$ cat config.mk
export PLATFORM = asap7
export DESIGN_NAME = kim_counter_req_sched
export DESIGN_NICKNAME = d
export VERILOG_FILES = /design/src/rtl/kim_counter_pkg.sv /design/src/rtl/kim_req_fifo.sv /design/src/rtl/kim_counter_req_sched.sv
export SDC_FILE = /design/constraint.sdc
export NUM_CORES = 1
export LEC_CHECK = 0
export BUFFER_PORTS_ARGS = -buffer_cell BUFx2_ASAP7_75t_R
export CORE_MARGIN = 3
export CORE_UTILIZATION = 40
export CORNER = BC
export CTS_CLUSTER_DIAMETER = 8
export CTS_CLUSTER_SIZE = 16
export DETAILED_ROUTE_END_ITERATION = 16
export SLEW_MARGIN = 5
export SYNTH_ARGS = -nofsm -noshare
export SYNTH_HDL_FRONTEND = slang
export SYNTH_SLANG_ARGS = --single-unit
$ cat constraint.sdc
# times in ps, capacitances in fF
create_clock -name clk -period 230 [get_ports clk]
set_input_delay 23 -clock clk [delete_from_list [all_inputs] [get_ports clk]]
set_output_delay 23 -clock clk [all_outputs]
set_load 5 [all_outputs]
$ cat src/rtl/kim_counter_pkg.sv
// Shared types and defaults for the kim_counter request scheduler.
package kim_counter_pkg;

  localparam int unsigned CNT_DATA_WIDTH_DEF = 7;
  localparam int unsigned REQ_FIFO_DEPTH_DEF = 4;

  typedef enum logic [1:0] {
    StIdle,
    StIssue,
    StArm,
    StWait
  } sched_state_t;

endpackage

$ cat src/rtl/kim_req_fifo.sv
// Synchronous request FIFO with extra-bit pointers and a registered occupancy count.
module kim_req_fifo #(
  parameter int unsigned Width = 7,
  parameter int unsigned Depth = 4
) (
  input  logic                     clk,
  input  logic                     rst_n,
  input  logic                     push,
  input  logic                     pop,
  input  logic [Width-1:0]         din,
  output logic [Width-1:0]         dout,
  output logic                     full,
  output logic                     empty,
  output logic [$clog2(Depth):0]   level
);

  localparam int unsigned AddrW = $clog2(Depth);
  localparam int unsigned LvlW  = AddrW + 1;
  localparam logic [LvlW-1:0] FullLvl = LvlW'(Depth);

  logic [Width-1:0] mem [Depth];
  logic [AddrW:0]   wr_ptr_q, rd_ptr_q;
  logic [LvlW-1:0]  level_q;
  logic             do_push, do_pop;

  assign full    = (level_q == FullLvl);
  assign empty   = (level_q == '0);
  assign do_push = push && !full;
  assign do_pop  = pop && !empty;
  assign dout    = mem[rd_ptr_q[AddrW-1:0]];
  assign level   = level_q;

  always_ff @(posedge clk) begin
    if (!rst_n) begin
      wr_ptr_q <= '0;
      rd_ptr_q <= '0;
      level_q  <= '0;
    end else begin
      if (do_push) wr_ptr_q <= wr_ptr_q + 1'b1;
      if (do_pop)  rd_ptr_q <= rd_ptr_q + 1'b1;
      if (do_push && !do_pop) begin
        level_q <= level_q + 1'b1;
      end else if (do_pop && !do_push) begin
        level_q <= level_q - 1'b1;
      end
    end
  end

  always_ff @(posedge clk) begin
    if (do_push) mem[wr_ptr_q[AddrW-1:0]] <= din;
  end

endmodule

$ cat src/rtl/kim_counter_req_sched.sv
// Buffers count targets and issues them one at a time to the counter, waiting for each run.
module kim_counter_req_sched
  import kim_counter_pkg::*;
#(
  parameter int unsigned CNT_DATA_WIDTH = CNT_DATA_WIDTH_DEF,
  parameter int unsigned FIFO_DEPTH     = REQ_FIFO_DEPTH_DEF
) (
  input  logic                          clk,
  input  logic                          rst_n,
  input  logic                          req_valid,
  input  logic [CNT_DATA_WIDTH-1:0]     req_val,
  output logic                          req_ready,
  input  logic [CNT_DATA_WIDTH-1:0]     cnt,
  output logic                          start,
  output logic [CNT_DATA_WIDTH-1:0]     cnt_val,
  output logic                          busy,
  output logic                          done,
  output logic [$clog2(FIFO_DEPTH):0]   level
);

  sched_state_t              state_q, state_d;
  logic [CNT_DATA_WIDTH-1:0] target_q, target_d;
  logic [CNT_DATA_WIDTH-1:0] cnt_val_q, cnt_val_d;
  logic                      start_q, start_d;
  logic                      busy_q, busy_d;
  logic                      done_q, done_d;
  logic                      avail_q;
  logic                      fifo_full, fifo_empty, fifo_pop;
  logic [CNT_DATA_WIDTH-1:0] fifo_dout;

  kim_req_fifo #(
    .Width (CNT_DATA_WIDTH),
    .Depth (FIFO_DEPTH)
  ) u_fifo (
    .clk   (clk),
    .rst_n (rst_n),
    .push  (req_valid),
    .pop   (fifo_pop),
    .din   (req_val),
    .dout  (fifo_dout),
    .full  (fifo_full),
    .empty (fifo_empty),
    .level (level)
  );

  assign req_ready = !fifo_full;

  always_comb begin
    state_d  = state_q;
    target_d = target_q;
    fifo_pop = 1'b0;
    done_d   = 1'b0;
    unique case (state_q)
      StIdle: begin
        // avail_q delays a fresh head by one cycle so a push never bypasses into IDLE.
        if (avail_q && !fifo_empty) begin
          fifo_pop = 1'b1;
          target_d = fifo_dout;
          if (fifo_dout != '0) begin
            state_d = StIssue;
          end else begin
            done_d = 1'b1;
          end
        end
      end
      StIssue: state_d = StArm;
      // Counter loads during ARM; a stale cnt equal to target must not end the run.
      StArm:   state_d = StWait;
      StWait: begin
        if (cnt == target_q) begin
          state_d = StIdle;
          done_d  = 1'b1;
        end
      end
      default: state_d = StIdle;
    endcase
    start_d   = (state_d == StIssue);
    cnt_val_d = start_d ? target_d : '0;
    busy_d    = (state_d != StIdle);
  end

  always_ff @(posedge clk) begin
    if (!rst_n) begin
      state_q   <= StIdle;
      target_q  <= '0;
      cnt_val_q <= '0;
      start_q   <= 1'b0;
      busy_q    <= 1'b0;
      done_q    <= 1'b0;
      avail_q   <= 1'b0;
    end else begin
      state_q   <= state_d;
      target_q  <= target_d;
      cnt_val_q <= cnt_val_d;
      start_q   <= start_d;
      busy_q    <= busy_d;
      done_q    <= done_d;
      avail_q   <= !fifo_empty;
    end
  end

  assign start   = start_q;
  assign cnt_val = cnt_val_q;
  assign busy    = busy_q;
  assign done    = done_q;

endmodule

### After elaboration in Yosys (flattened, before gate mapping)

Memories as Yosys holds them, arrays and structs flattened. A register that Yosys moved wholly into a read port is not among the register bits.
Cells that the tools add are included.

| operators by class | value |
|---|---|
| add/sub/neg operators | 4 |
| equal/unequal tests | 6 |
| multiplexer cells | 18 |
| reductions and logical operators | 15 |

Operators by type and width:

| cell | count |
|---|---|
| $mux W7 | 2 |
| $mux W2 | 5 |
| $add A3 B1 Y3 const B | 3 |
| $pmux W2 S4 | 1 |
| $eq A7 B7 Y1 | 1 |
| $mux W1 | 7 |
| $reduce_bool A7 Y1 | 1 |
| $mux W3 | 2 |
| $logic_and A1 B1 Y1 | 5 |
| $eq A2 B1 Y1 const B | 2 |
| $eq A2 B2 Y1 const B | 2 |
| $logic_not A1 Y1 | 4 |
| $reduce_bool A2 Y1 | 2 |
| $eq A3 B3 Y1 const B | 1 |
| $logic_not A3 Y1 | 1 |
| $sub A3 B1 Y3 const B | 1 |
| $logic_not A2 Y1 | 1 |
| $pmux W1 S2 | 1 |
| $reduce_and A2 Y1 | 1 |

| storage, ports and cells | value |
|---|---|
| bits in registers | 29 |
| bits in writable memories | 28 |
| output and inout port bits | 14 |
| word-level logic and storage cells | 54 |
| memories kept | 1 |

Memory list:

| memory | words | width | rd ports | clocked after Yosys merged registers in | write ports | RTL line | text |
|---|---|---|---|---|---|---|---|
| u_fifo.mem | 4 | 7 | 1 | 1 | 1 | kim_req_fifo.sv:21 | `logic [Width-1:0] mem [Depth];` |

### Longest topological paths before layout

Gate-level depths: netlist (run 1).

| depth | value |
|---|---|
| word-level depth | 9 |
| gate-level depth with buffers | 8 |

### Cells and area by module

Synthesis (run 1) repeated with hierarchy kept, for this count alone.

| second synthesis, totals | value |
|---|---|
| cells, all modules | 293 |
| area, all modules | 38.593 um^2 |

By module, submodules not included:

| module | instances | cells each | area each (um^2) | sequential area each (um^2) |
|---|---|---|---|---|
| kim_req_fifo | 1 | 207 | 26.506 | 10.789 |
| kim_counter_req_sched | 1 | 86 | 12.087 | 5.832 |

### Least setup slack after synthesis (run 1)

No wires, ideal clock.

| path | value |
|---|---|
| kind | register -> register |
| start | reg with a tool-made name |
| end | reg state_q[0] |
| arrival time | 187.6 ps |
| data required time | 220.8 ps |
| setup slack | 33.2 ps |
| stages on the path, launching flop included | 6 |
| path buffers | 0 |
| path through | DFFHQNx1 > INVx1 > OA211x2 > OR4x1 > OR5x1 > AO32x1 |

RTL lines:

| element | RTL line | text |
|---|---|---|
| end signal, assigned | kim_counter_req_sched.sv:84 | `state_q <= StIdle;` |
| end signal, assigned | kim_counter_req_sched.sv:92 | `state_q <= state_d;` |
| end, declared | kim_counter_req_sched.sv:21 | `sched_state_t state_q, state_d;` |

==> results.py, run 1 <==
metrics = {
    "logic_synthesis": {
        "synth_cells": 283,
        "ys_warn_count": 1,
        "synth_fp_nets": 300,
        "synth_seq_area_share_pct": 45.0,
        "synth_cell_type_count": 23,
        "synth_compound_area_share_pct": 18.1,
        "synth_comb_area_leader": "simple AND/OR/NAND/NOR gates",
        "syn-mean-instance-area_um2": 0.130,
        "postSynthRegisterBits": 57,
        "synth-simple-area-share_pct": 23.6,
        "syn-cell-area_um2": 36.9,
        "yosys.area_share.xor_xnor_pct": 4.34,
        "yosys.area_share.adder_pct": 0,
    },
    "die": {
        "starting_utilization_of_the_core_area_pct": 42.1,
        "dieArea_um2": 244,
        "core_um2": 87.7,
        "die-width_um": 15.6,
        "die_h_um": 15.6,
        "row_count": 34,
        "boundaryPins": 31,
    },
    "critical_path": {
        "crit_fanout": 28,
        "cp.required_ps": 273,
        "worst_setup_path_start_kind": "register",
        "worst_setup_path_end_kind": "register",
        "timing.setup.critical_path_class": "reg -> reg",
        "regToRegSetupSlack_ps": 29,
        "setup.worst_path.end": "state_q[0]",
        "r2r_cells": 6,
        "worst_r2r_end": "state_q[0]",
        "critical_path_arrival_ps": 244,
    },
    "finish": {
        "final_cell_mix": "57 x DFFHQNx1_ASAP7_75t_R, 48 x BUFx2_ASAP7_75t_R, 39 x INVx1_ASAP7_75t_R",
        "multiInputGateArea_um2": 17.0,
        "mostFrequentLayoutCell": "DFFHQNx1_ASAP7_75t_R",
        "layout.nets": 337,
        "diodes": 0,
        "post_layout_nonfiller_instances": 393,
        "fin_area_um2": 42.3,
        "seq_area_um2": 16.6,
        "filler_cell_count": 476,
        "finish.utilization_pct": 48.2,
        "layout-drive-gt1-share_pct": 38.5,
        "layout-area-overhead-vs-synth_pct": 14.4,
    },
    "timing": {
        "upper_clock_frequency_limit_mhz": 4970,
        "setup-violations-final": 0,
        "timing.slew.headroom_pct": 73.4,
        "final_max_slew_viol_count": 0,
        "worst_hold_slack_ps": 6.62,
        "finalWorstPathRequiredPeriod_ps": 201,
        "post-route-worst-setup-slack_ps": 28.9,
        "timing.final.crit_share_pct": 87.4,
        "grt_setup_unrepaired": "no",
        "tightestPinTransition_ps": 85.2,
        "hold_viol_final": 0,
        "timing.clock.skew_ps": 3.80,
        "final_setup_tns_ps": 0,
    },
    "global_route": {
        "gr-max-usage-layer": "M2",
        "maximum_number_of_pins_on_one_net_before_global_route_repair": 29,
        "grt_util_m2_pct": 7.97,
        "grt_pass1_vias": 2152,
        "grt_first_pass_wirelength_um": 1050,
        "globalRouteTotalUtil_pct": 3.33,
        "grt_use_m4_pct": 1.34,
        "grt.m3_usage_pct": 5.51,
        "globalRouteOverflowTotal": 0,
    },
    "routing": {
        "firstDrtPassIters": 3,
        "initialDrtViolationCount": 43,
        "totalWireLength_um": 655,
        "vias_per_cell": 5.91,
        "drc": 0,
        "drt-wirelength-per-cell_um": 1.67,
        "ant_nets": 0,
        "vias": 2323,
    },
    "clock_tree": {
        "tritoncts": "built",
        "cts.path.max_buffers": 2,
        "htree_num_levels": 3,
        "post-cts-setup-buffer-count": 0,
        "clock_sink_count": 57,
        "cts_root_buf": "BUFx2_ASAP7_75t_R",
        "clk_latency_ps": 44,
        "cts_hold_buf": 7,
        "tritoncts.num_buffers": 9,
        "post_cts.resized_instances": 0,
        "cts.clk_slew.worst_paths_ps": 21,
    },
    "worst_hold_path": {
        "hold_path_startpoint": "req_val[5]",
        "worstHoldPathType": "in -> reg",
        "min_delay_path_depth": 3,
    },
    "power_and_ir_drop": {
        "pwr_density_cell_nw_per_um2": 28200,
        "maximum_vdd_ir_drop_mv": 5.33,
        "leakagePower_nw": 26.5,
        "power_mw": 1.19,
    },
    "placed_design": {
        "routabilityCongestion": 0.538,
        "io_buffers": 30,
        "placed_area_um2": 40.0,
        "placed_cells": 370,
        "dpl.hpwl_um": 490,
        "preCtsSetupSlack_ps": 27.9,
    },
    "run": {
        "drv.max_cap_violation_count": 0,
    },
    "run_status": {
        "run_status": "finished, final reports clean",
    },
}
## layout make-up
type | count | share of cell area [%]
sequential | 57 | 39.3
inverter | 39 | 4.04
timing repair buffer | 42 | 7.56
clock buffer | 16 | 4.11
tap | 68 | 4.69
multi-input combinational | 171 | 40.3
## worst max-delay path, cell delays in order, from the launching register on
cell	delay (ps)
DFFHQNx1_ASAP7_75t_R	41
BUFx6f_ASAP7_75t_R	22
NAND2x1_ASAP7_75t_R	8
OA211x2_ASAP7_75t_R	28
OR4x1_ASAP7_75t_R	27
OR5x1_ASAP7_75t_R	39
AO32x1_ASAP7_75t_R	27
## kinds of logic after synthesis
| family | after synthesis |
|---|---|
| and+or+nand+nor | 96 |
| buffers and inverters | 55 |
| DFF | 57 |
| AOI/OAI and AO/OA | 65 |
| xor gates and xnor gates | 10 |
## routing by layer
metal	vias to the layer above	routed length, um
M5	0	27
M7	-	0
M1	1005	-
M2	1202	317
M6	0	0
M4	23	47
M3	93	263
## sequential cells by signal, summed over array words and instances, names as in the netlist, named ones only
| signal | flops |
|---|---|
| u_fifo.mem | 28 |
| u_fifo.wr_ptr_q | 2 |
| avail_q | 1 |
| done | 1 |
| state_q | 2 |
| u_fifo.rd_ptr_q | 2 |
| start | 1 |
| busy | 1 |
| cnt_val | 7 |
| u_fifo.level | 3 |
| target_q | 7 |
## worst min-delay path by stage
stage               slack [ps]          endpoint
floorplan                   27  u_fifo.mem[1][0]
global placement            43  u_fifo.mem[1][5]
detailed placement          43  u_fifo.mem[1][5]
CTS                          5  u_fifo.mem[1][1]
global route                 4  u_fifo.mem[1][3]
finish                       7  u_fifo.mem[1][5]
## power breakdown
group / switching, mW / leakage (nW) / internal [mW]
clock: 0.136 / 1.34 / 0.171
combinational: 0.130 / 16.3 / 0.178
sequential: 0.0658 / 8.90 / 0.511
## cell usage after synthesis
library cell           n  share of area, %
OAI21x1_ASAP7_75t_R    3              0.95
XNOR2x2_ASAP7_75t_R   10               4.3
OAI22x1_ASAP7_75t_R    1              0.39
BUFx4f_ASAP7_75t_R     1              0.32
OR3x1_ASAP7_75t_R      7               1.7
OA211x2_ASAP7_75t_R   19               6.0
AO21x1_ASAP7_75t_R    23               5.4
AND4x1_ASAP7_75t_R     9               2.5
AND2x2_ASAP7_75t_R    15               3.6
OR4x1_ASAP7_75t_R      6               1.7
NOR2x1_ASAP7_75t_R    12               2.8
INVx1_ASAP7_75t_R     39               4.6
BUFx2_ASAP7_75t_R     13               2.6
AO32x1_ASAP7_75t_R     1              0.32
OR2x2_ASAP7_75t_R      6               1.4
NAND3x1_ASAP7_75t_R    1              0.43
AND3x1_ASAP7_75t_R     6               1.4
OA21x2_ASAP7_75t_R    17               4.7
AOI21x1_ASAP7_75t_R    1              0.32
OR5x1_ASAP7_75t_R      1              0.32
BUFx12f_ASAP7_75t_R    2               1.4
DFFHQNx1_ASAP7_75t_R  57                45
NAND2x1_ASAP7_75t_R   33               7.8
No activity file was read; power rests on OpenSTA's default activity.
==> inputs of run 2 (changes only) <==
- ABC_CLOCK_PERIOD_IN_PS: unset -> 230
- BUFFER_PORTS_ARGS: -buffer_cell BUFx2_ASAP7_75t_R -> unset
- DONT_BUFFER_PORTS: unset -> 1
==> results.py, run 2 (same netlist as run 1, synthesis figures left out) <==
metrics = {
    "critical_path": {
        "timing.critical_path.slowest_cell_delay_ps": 58,
        "timing.setup.critical_path_class": "reg -> reg",
        "cp_cell_sequence": "NAND2x1 > OA21x2 > AND3x1 > BUFx3 > NOR2x1 > AO21x1 > BUFx2",
        "r2r_cells": 7,
        "crit_fanout": 15,
        "regToRegSetupSlack_ps": 22,
        "worst_r2r_end": "u_fifo.mem[1][4]",
        "worst_setup_path_start_kind": "register",
        "worst_setup_path_end_kind": "register",
        "cpMaxStageDelayCell": "DFFHQNx1_ASAP7_75t_R",
        "worst_setup_path_startpoint": "u_fifo.level[1]",
        "cp.required_ps": 273,
        "critical_path_arrival_ps": 251,
        "reg2reg_from": "u_fifo.level[1]",
    },
    "routing": {
        "firstDrtPassIters": 4,
        "vias_per_cell": 5.89,
        "ant_nets": 0,
        "vias": 2239,
        "initialDrtViolationCount": 42,
        "drc": 0,
        "totalWireLength_um": 666,
        "drt-wirelength-per-cell_um": 1.75,
    },
    "global_route": {
        "globalRouteOverflowTotal": 0,
        "grt_pass1_vias": 2055,
        "grt_first_pass_wirelength_um": 1030,
        "maximum_number_of_pins_on_one_net_before_global_route_repair": 29,
        "globalRouteTotalUtil_pct": 3.31,
    },
    "placed_design": {
        "io_buffers": 0,
        "preCtsSetupSlack_ps": 26.1,
        "dpl.hpwl_um": 483,
        "routabilityCongestion": 0.513,
        "placed_area_um2": 37.8,
    },
    "worst_hold_path": {
        "worstHoldPathType": "in -> reg",
        "hold_path_startpoint": "cnt[2]",
        "whs_endpoint": "done",
        "min_delay_path_depth": 3,
    },
    "run": {
        "drv.max_cap_violation_count": 0,
    },
    "clock_tree": {
        "htree_num_levels": 3,
        "clock_sink_count": 57,
        "cts_root_buf": "BUFx2_ASAP7_75t_R",
        "cts.clk_slew.worst_paths_ps": 22,
        "tritoncts.num_buffers": 9,
        "post_cts.resized_instances": 0,
        "cts.path.max_buffers": 2,
        "tritoncts": "built",
        "clk_latency_ps": 45,
    },
    "die": {
        "starting_utilization_of_the_core_area_pct": 42.1,
        "boundaryPins": 31,
        "core_um2": 87.7,
        "die-width_um": 15.6,
        "die_h_um": 15.6,
        "row_count": 34,
        "dieArea_um2": 244,
    },
    "timing": {
        "final_max_slew_viol_count": 0,
        "tightestPinTransition_ps": 92.3,
        "post-route-worst-setup-slack_ps": 21.5,
        "setup-violations-final": 0,
        "timing.final.crit_share_pct": 90.7,
        "hold_viol_final": 0,
        "timing.slew.headroom_pct": 71.2,
        "timing.clock.skew_ps": 4.24,
        "final_setup_tns_ps": 0,
        "grt_setup_unrepaired": "no",
        "finalWorstPathRequiredPeriod_ps": 208,
        "upper_clock_frequency_limit_mhz": 4800,
    },
    "finish": {
        "layout.nets": 324,
        "filler_cell_count": 464,
        "seq_area_um2": 16.6,
        "mostFrequentLayoutCell": "DFFHQNx1_ASAP7_75t_R",
        "diodes": 0,
        "largest_register_ffs": 28,
        "layout-area-overhead-vs-synth_pct": 11.7,
        "layout-drive-gt1-share_pct": 35.9,
        "final_cell_mix": "57 x DFFHQNx1_ASAP7_75t_R, 39 x INVx1_ASAP7_75t_R, 33 x NAND2x1_ASAP7_75t_R, 33 x BUFx2_ASAP7_75t_R, 23 x AO21x1_ASAP7_75t_R",
        "multiInputGateArea_um2": 17.0,
        "fin_area_um2": 41.3,
        "finish.utilization_pct": 47.0,
    },
    "power_and_ir_drop": {
        "leakagePower_nw": 25.5,
        "maximum_vdd_ir_drop_mv": 5.21,
        "power_mw": 1.19,
        "pwr_density_cell_nw_per_um2": 28900,
    },
    "run_status": {
        "run_status": "finished, final reports clean",
    },
}
-- run 2: cell types whose count changed in the layout (fill, tap and decap cells not counted) --
cell,before,now
INVx3_ASAP7_75t_R,0,3
BUFx4f_ASAP7_75t_R,2,1
BUFx2_ASAP7_75t_R,48,33
-- run 2: stage by stage --
step	instances	hold slack, ps
6_report	380	3.41
5_1_grt	380	0.333
4_1_cts	379	0.231
3_5_place_dp	340	26.4
3_3_place_gp	340	25.9
2_1_floorplan	283	26.6
-- run 2: layer usage --
metal  track usage, %  wire length (um)  part of all wire (%)
M7                  0                 0                     0
M6                  0                 0                     0
M5               1.15                19                   2.9
M4               1.87                54                   8.1
M3               5.78               283                    42
M2               7.45               309                    46
-- run 2: worst max path at each step --
stage                  endpoint  slack, ps  cells after the start
5_1_grt        u_fifo.mem[1][4]         14                      7
3_5_place_dp   u_fifo.mem[2][5]         26                      5
2_1_floorplan        state_q[0]         33                      5
3_3_place_gp   u_fifo.mem[2][1]         27                      5
4_1_cts        u_fifo.mem[1][3]         26                      7
6_report       u_fifo.mem[1][4]         22                      7
-- run 2: final cells by class --
class	count	area share (%)
Multi-Input combinational cell	171	41.2
Sequential cell	57	40.3
Timing Repair Buffer	29	5.44
Tap cell	68	4.81
Inverter	39	4.13
Clock buffer	13	3.57
Clock inverter	3	0.530
-- run 2: report_power, final --
group | internal, mW | total, mW | switching, mW
logic | 0.184 | 0.316 | 0.132
clock network | 0.156 | 0.300 | 0.144
registers | 0.510 | 0.574 | 0.0640
total | 0.851 | 1.19 | 0.340
-- run 2: what timing repair did --
action,CTS,global route
setup endpoints to repair,0,0
endpoints found under the hold margin,49,1
setup buffers,0,0
hold buffers,23,1
-- run 2: critical path: cells and delay by family (launching register included) --
family	cells	cell delay, ps
buf+inv	2	36
flops	1	58
simple gates	3	57
compound gates	2	49
==> inputs of run 3 (changes only) <==
- ABC_CLOCK_PERIOD_IN_PS: 230 -> 220
- clock period: 230 -> 220 ps (I/O delays scaled with it)
==> results.py, run 3 (same netlist as run 1, synthesis figures left out) <==
metrics = {
    "run_status": {
        "run_status": "finished, final reports clean",
    },
    "clock_tree": {
        "cts.clk_slew.worst_paths_ps": 21,
        "clk_latency_ps": 44,
        "cts_root_buf": "BUFx2_ASAP7_75t_R",
        "tritoncts": "built",
        "clock_sink_count": 57,
        "cts.path.max_buffers": 2,
        "htree_num_levels": 3,
        "tritoncts.num_buffers": 9,
        "post-cts-setup-buffer-count": 0,
    },
    "die": {
        "boundaryPins": 31,
        "starting_utilization_of_the_core_area_pct": 42.1,
        "die-width_um": 15.6,
        "die_h_um": 15.6,
        "dieArea_um2": 244,
        "core_um2": 87.7,
        "row_count": 34,
    },
    "worst_hold_path": {
        "worstHoldPathType": "in -> reg",
        "min_delay_path_depth": 4,
    },
    "placed_design": {
        "io_buffers": 0,
        "placed_area_um2": 38.0,
        "placed_cells": 342,
        "preCtsSetupSlack_ps": 18.2,
        "routabilityCongestion": 0.523,
        "dpl.hpwl_um": 493,
    },
    "power_and_ir_drop": {
        "leakagePower_nw": 26.1,
        "maximum_vdd_ir_drop_mv": 6.76,
        "pwr_density_cell_nw_per_um2": 30600,
    },
    "critical_path": {
        "r2r_cells": 7,
        "critical_path_arrival_ps": 251,
        "crit_fanout": 15,
        "cp.required_ps": 263,
        "timing.setup.critical_path_class": "reg -> reg",
        "worst_setup_path_start_kind": "register",
        "worst_setup_path_end_kind": "register",
    },
    "finish": {
        "diodes": 0,
        "mostFrequentLayoutCell": "DFFHQNx1_ASAP7_75t_R",
        "fin_area_um2": 41.7,
        "layout-area-overhead-vs-synth_pct": 12.9,
        "layout.nets": 328,
        "post_layout_nonfiller_instances": 383,
        "final_cell_mix": "57 x DFFHQNx1_ASAP7_75t_R, 39 x INVx1_ASAP7_75t_R, 37 x BUFx2_ASAP7_75t_R",
        "layout-drive-gt1-share_pct": 36.5,
        "largest_register_ffs": 28,
    },
    "timing": {
        "finalWorstPathRequiredPeriod_ps": 208,
        "upper_clock_frequency_limit_mhz": 4820,
        "post-route-worst-setup-slack_ps": 12.4,
        "tightestPinTransition_ps": 62.6,
        "grt_setup_unrepaired": "no",
        "hold_viol_final": 0,
        "setup-violations-final": 0,
        "timing.slew.headroom_pct": 80.5,
        "timing.final.crit_share_pct": 94.4,
        "final_setup_tns_ps": 0,
        "final_max_slew_viol_count": 0,
        "timing.clock.skew_ps": 3.54,
    },
    "global_route": {
        "globalRouteTotalUtil_pct": 3.33,
        "grt_first_pass_wirelength_um": 1040,
        "grt_pass1_vias": 2143,
        "maximum_number_of_pins_on_one_net_before_global_route_repair": 29,
        "globalRouteOverflowTotal": 0,
    },
    "run": {
        "drv.max_cap_violation_count": 0,
    },
    "routing": {
        "vias_per_cell": 6.09,
        "ant_nets": 0,
        "drt-wirelength-per-cell_um": 1.75,
        "totalWireLength_um": 669,
        "drc": 0,
        "initialDrtViolationCount": 43,
        "vias": 2333,
        "firstDrtPassIters": 4,
    },
}
[run 3: final cells by class]
cell class,instances,area (um^2)
inverter,39,1.71
clock buffer,15,1.82
fill,482,46.0
tap,68,1.98
sequential,57,16.6
multi-input combinational,171,17.0
timing repair buffer,33,2.57
[run 3: through the flow]
step           hold WS [ps]  total power, mW  util (%)
4_1_cts               0.120             1.28      47.4
3_5_place_dp           24.7            0.923      43.3
5_1_grt                1.16             1.31      47.5
2_1_floorplan          25.6            0.898         -
6_report               2.98             1.27      47.5
3_3_place_gp           24.7            0.923      43.3
[run 3: report_power, final]
group | switching, mW | internal, mW
Combinational | 0.141 | 0.193
Sequential | 0.0675 | 0.534
Clock | 0.141 | 0.197
Total | 0.350 | 0.925
[run 3: metal layers]
layer | up-vias | global-route usage (%) | wire length [um]
M1 | 986 | - | -
M2 | 1239 | 7.82 | 317
M3 | 84 | 5.67 | 279
M4 | 24 | 1.40 | 46
M5 | 0 | 1.46 | 26
M6 | 0 | 0 | 0
M7 | - | 0 | 0
[run 3: path summary, 6_finish.rpt]
check | startpoint | endpoint | slack, ps
hold / removal | cnt[5] | done | 3
setup / recovery | u_fifo.level[1] | u_fifo.mem[1][0] | 12
setup reg to reg | u_fifo.level[1] | u_fifo.mem[1][0] | 12
hold reg to reg | u_fifo.mem[3][1] | u_fifo.mem[3][1] | 45
[run 3: worst max-delay path: stages, from the launching register on]
cell and delay (ps):
DFFHQNx1_ASAP7_75t_R 58, NAND2x1_ASAP7_75t_R 25, OA21x2_ASAP7_75t_R 33, AND3x1_ASAP7_75t_R 20, BUFx3_ASAP7_75t_R 23, NOR2x1_ASAP7_75t_R 11
AO21x1_ASAP7_75t_R 17, BUFx2_ASAP7_75t_R 13
[run 3: repair_timing]
action / in CTS / in global routing
gates resized for setup: 0 / 0
endpoints found under the hold margin: 49 / 2
hold buffers: 24 / 2
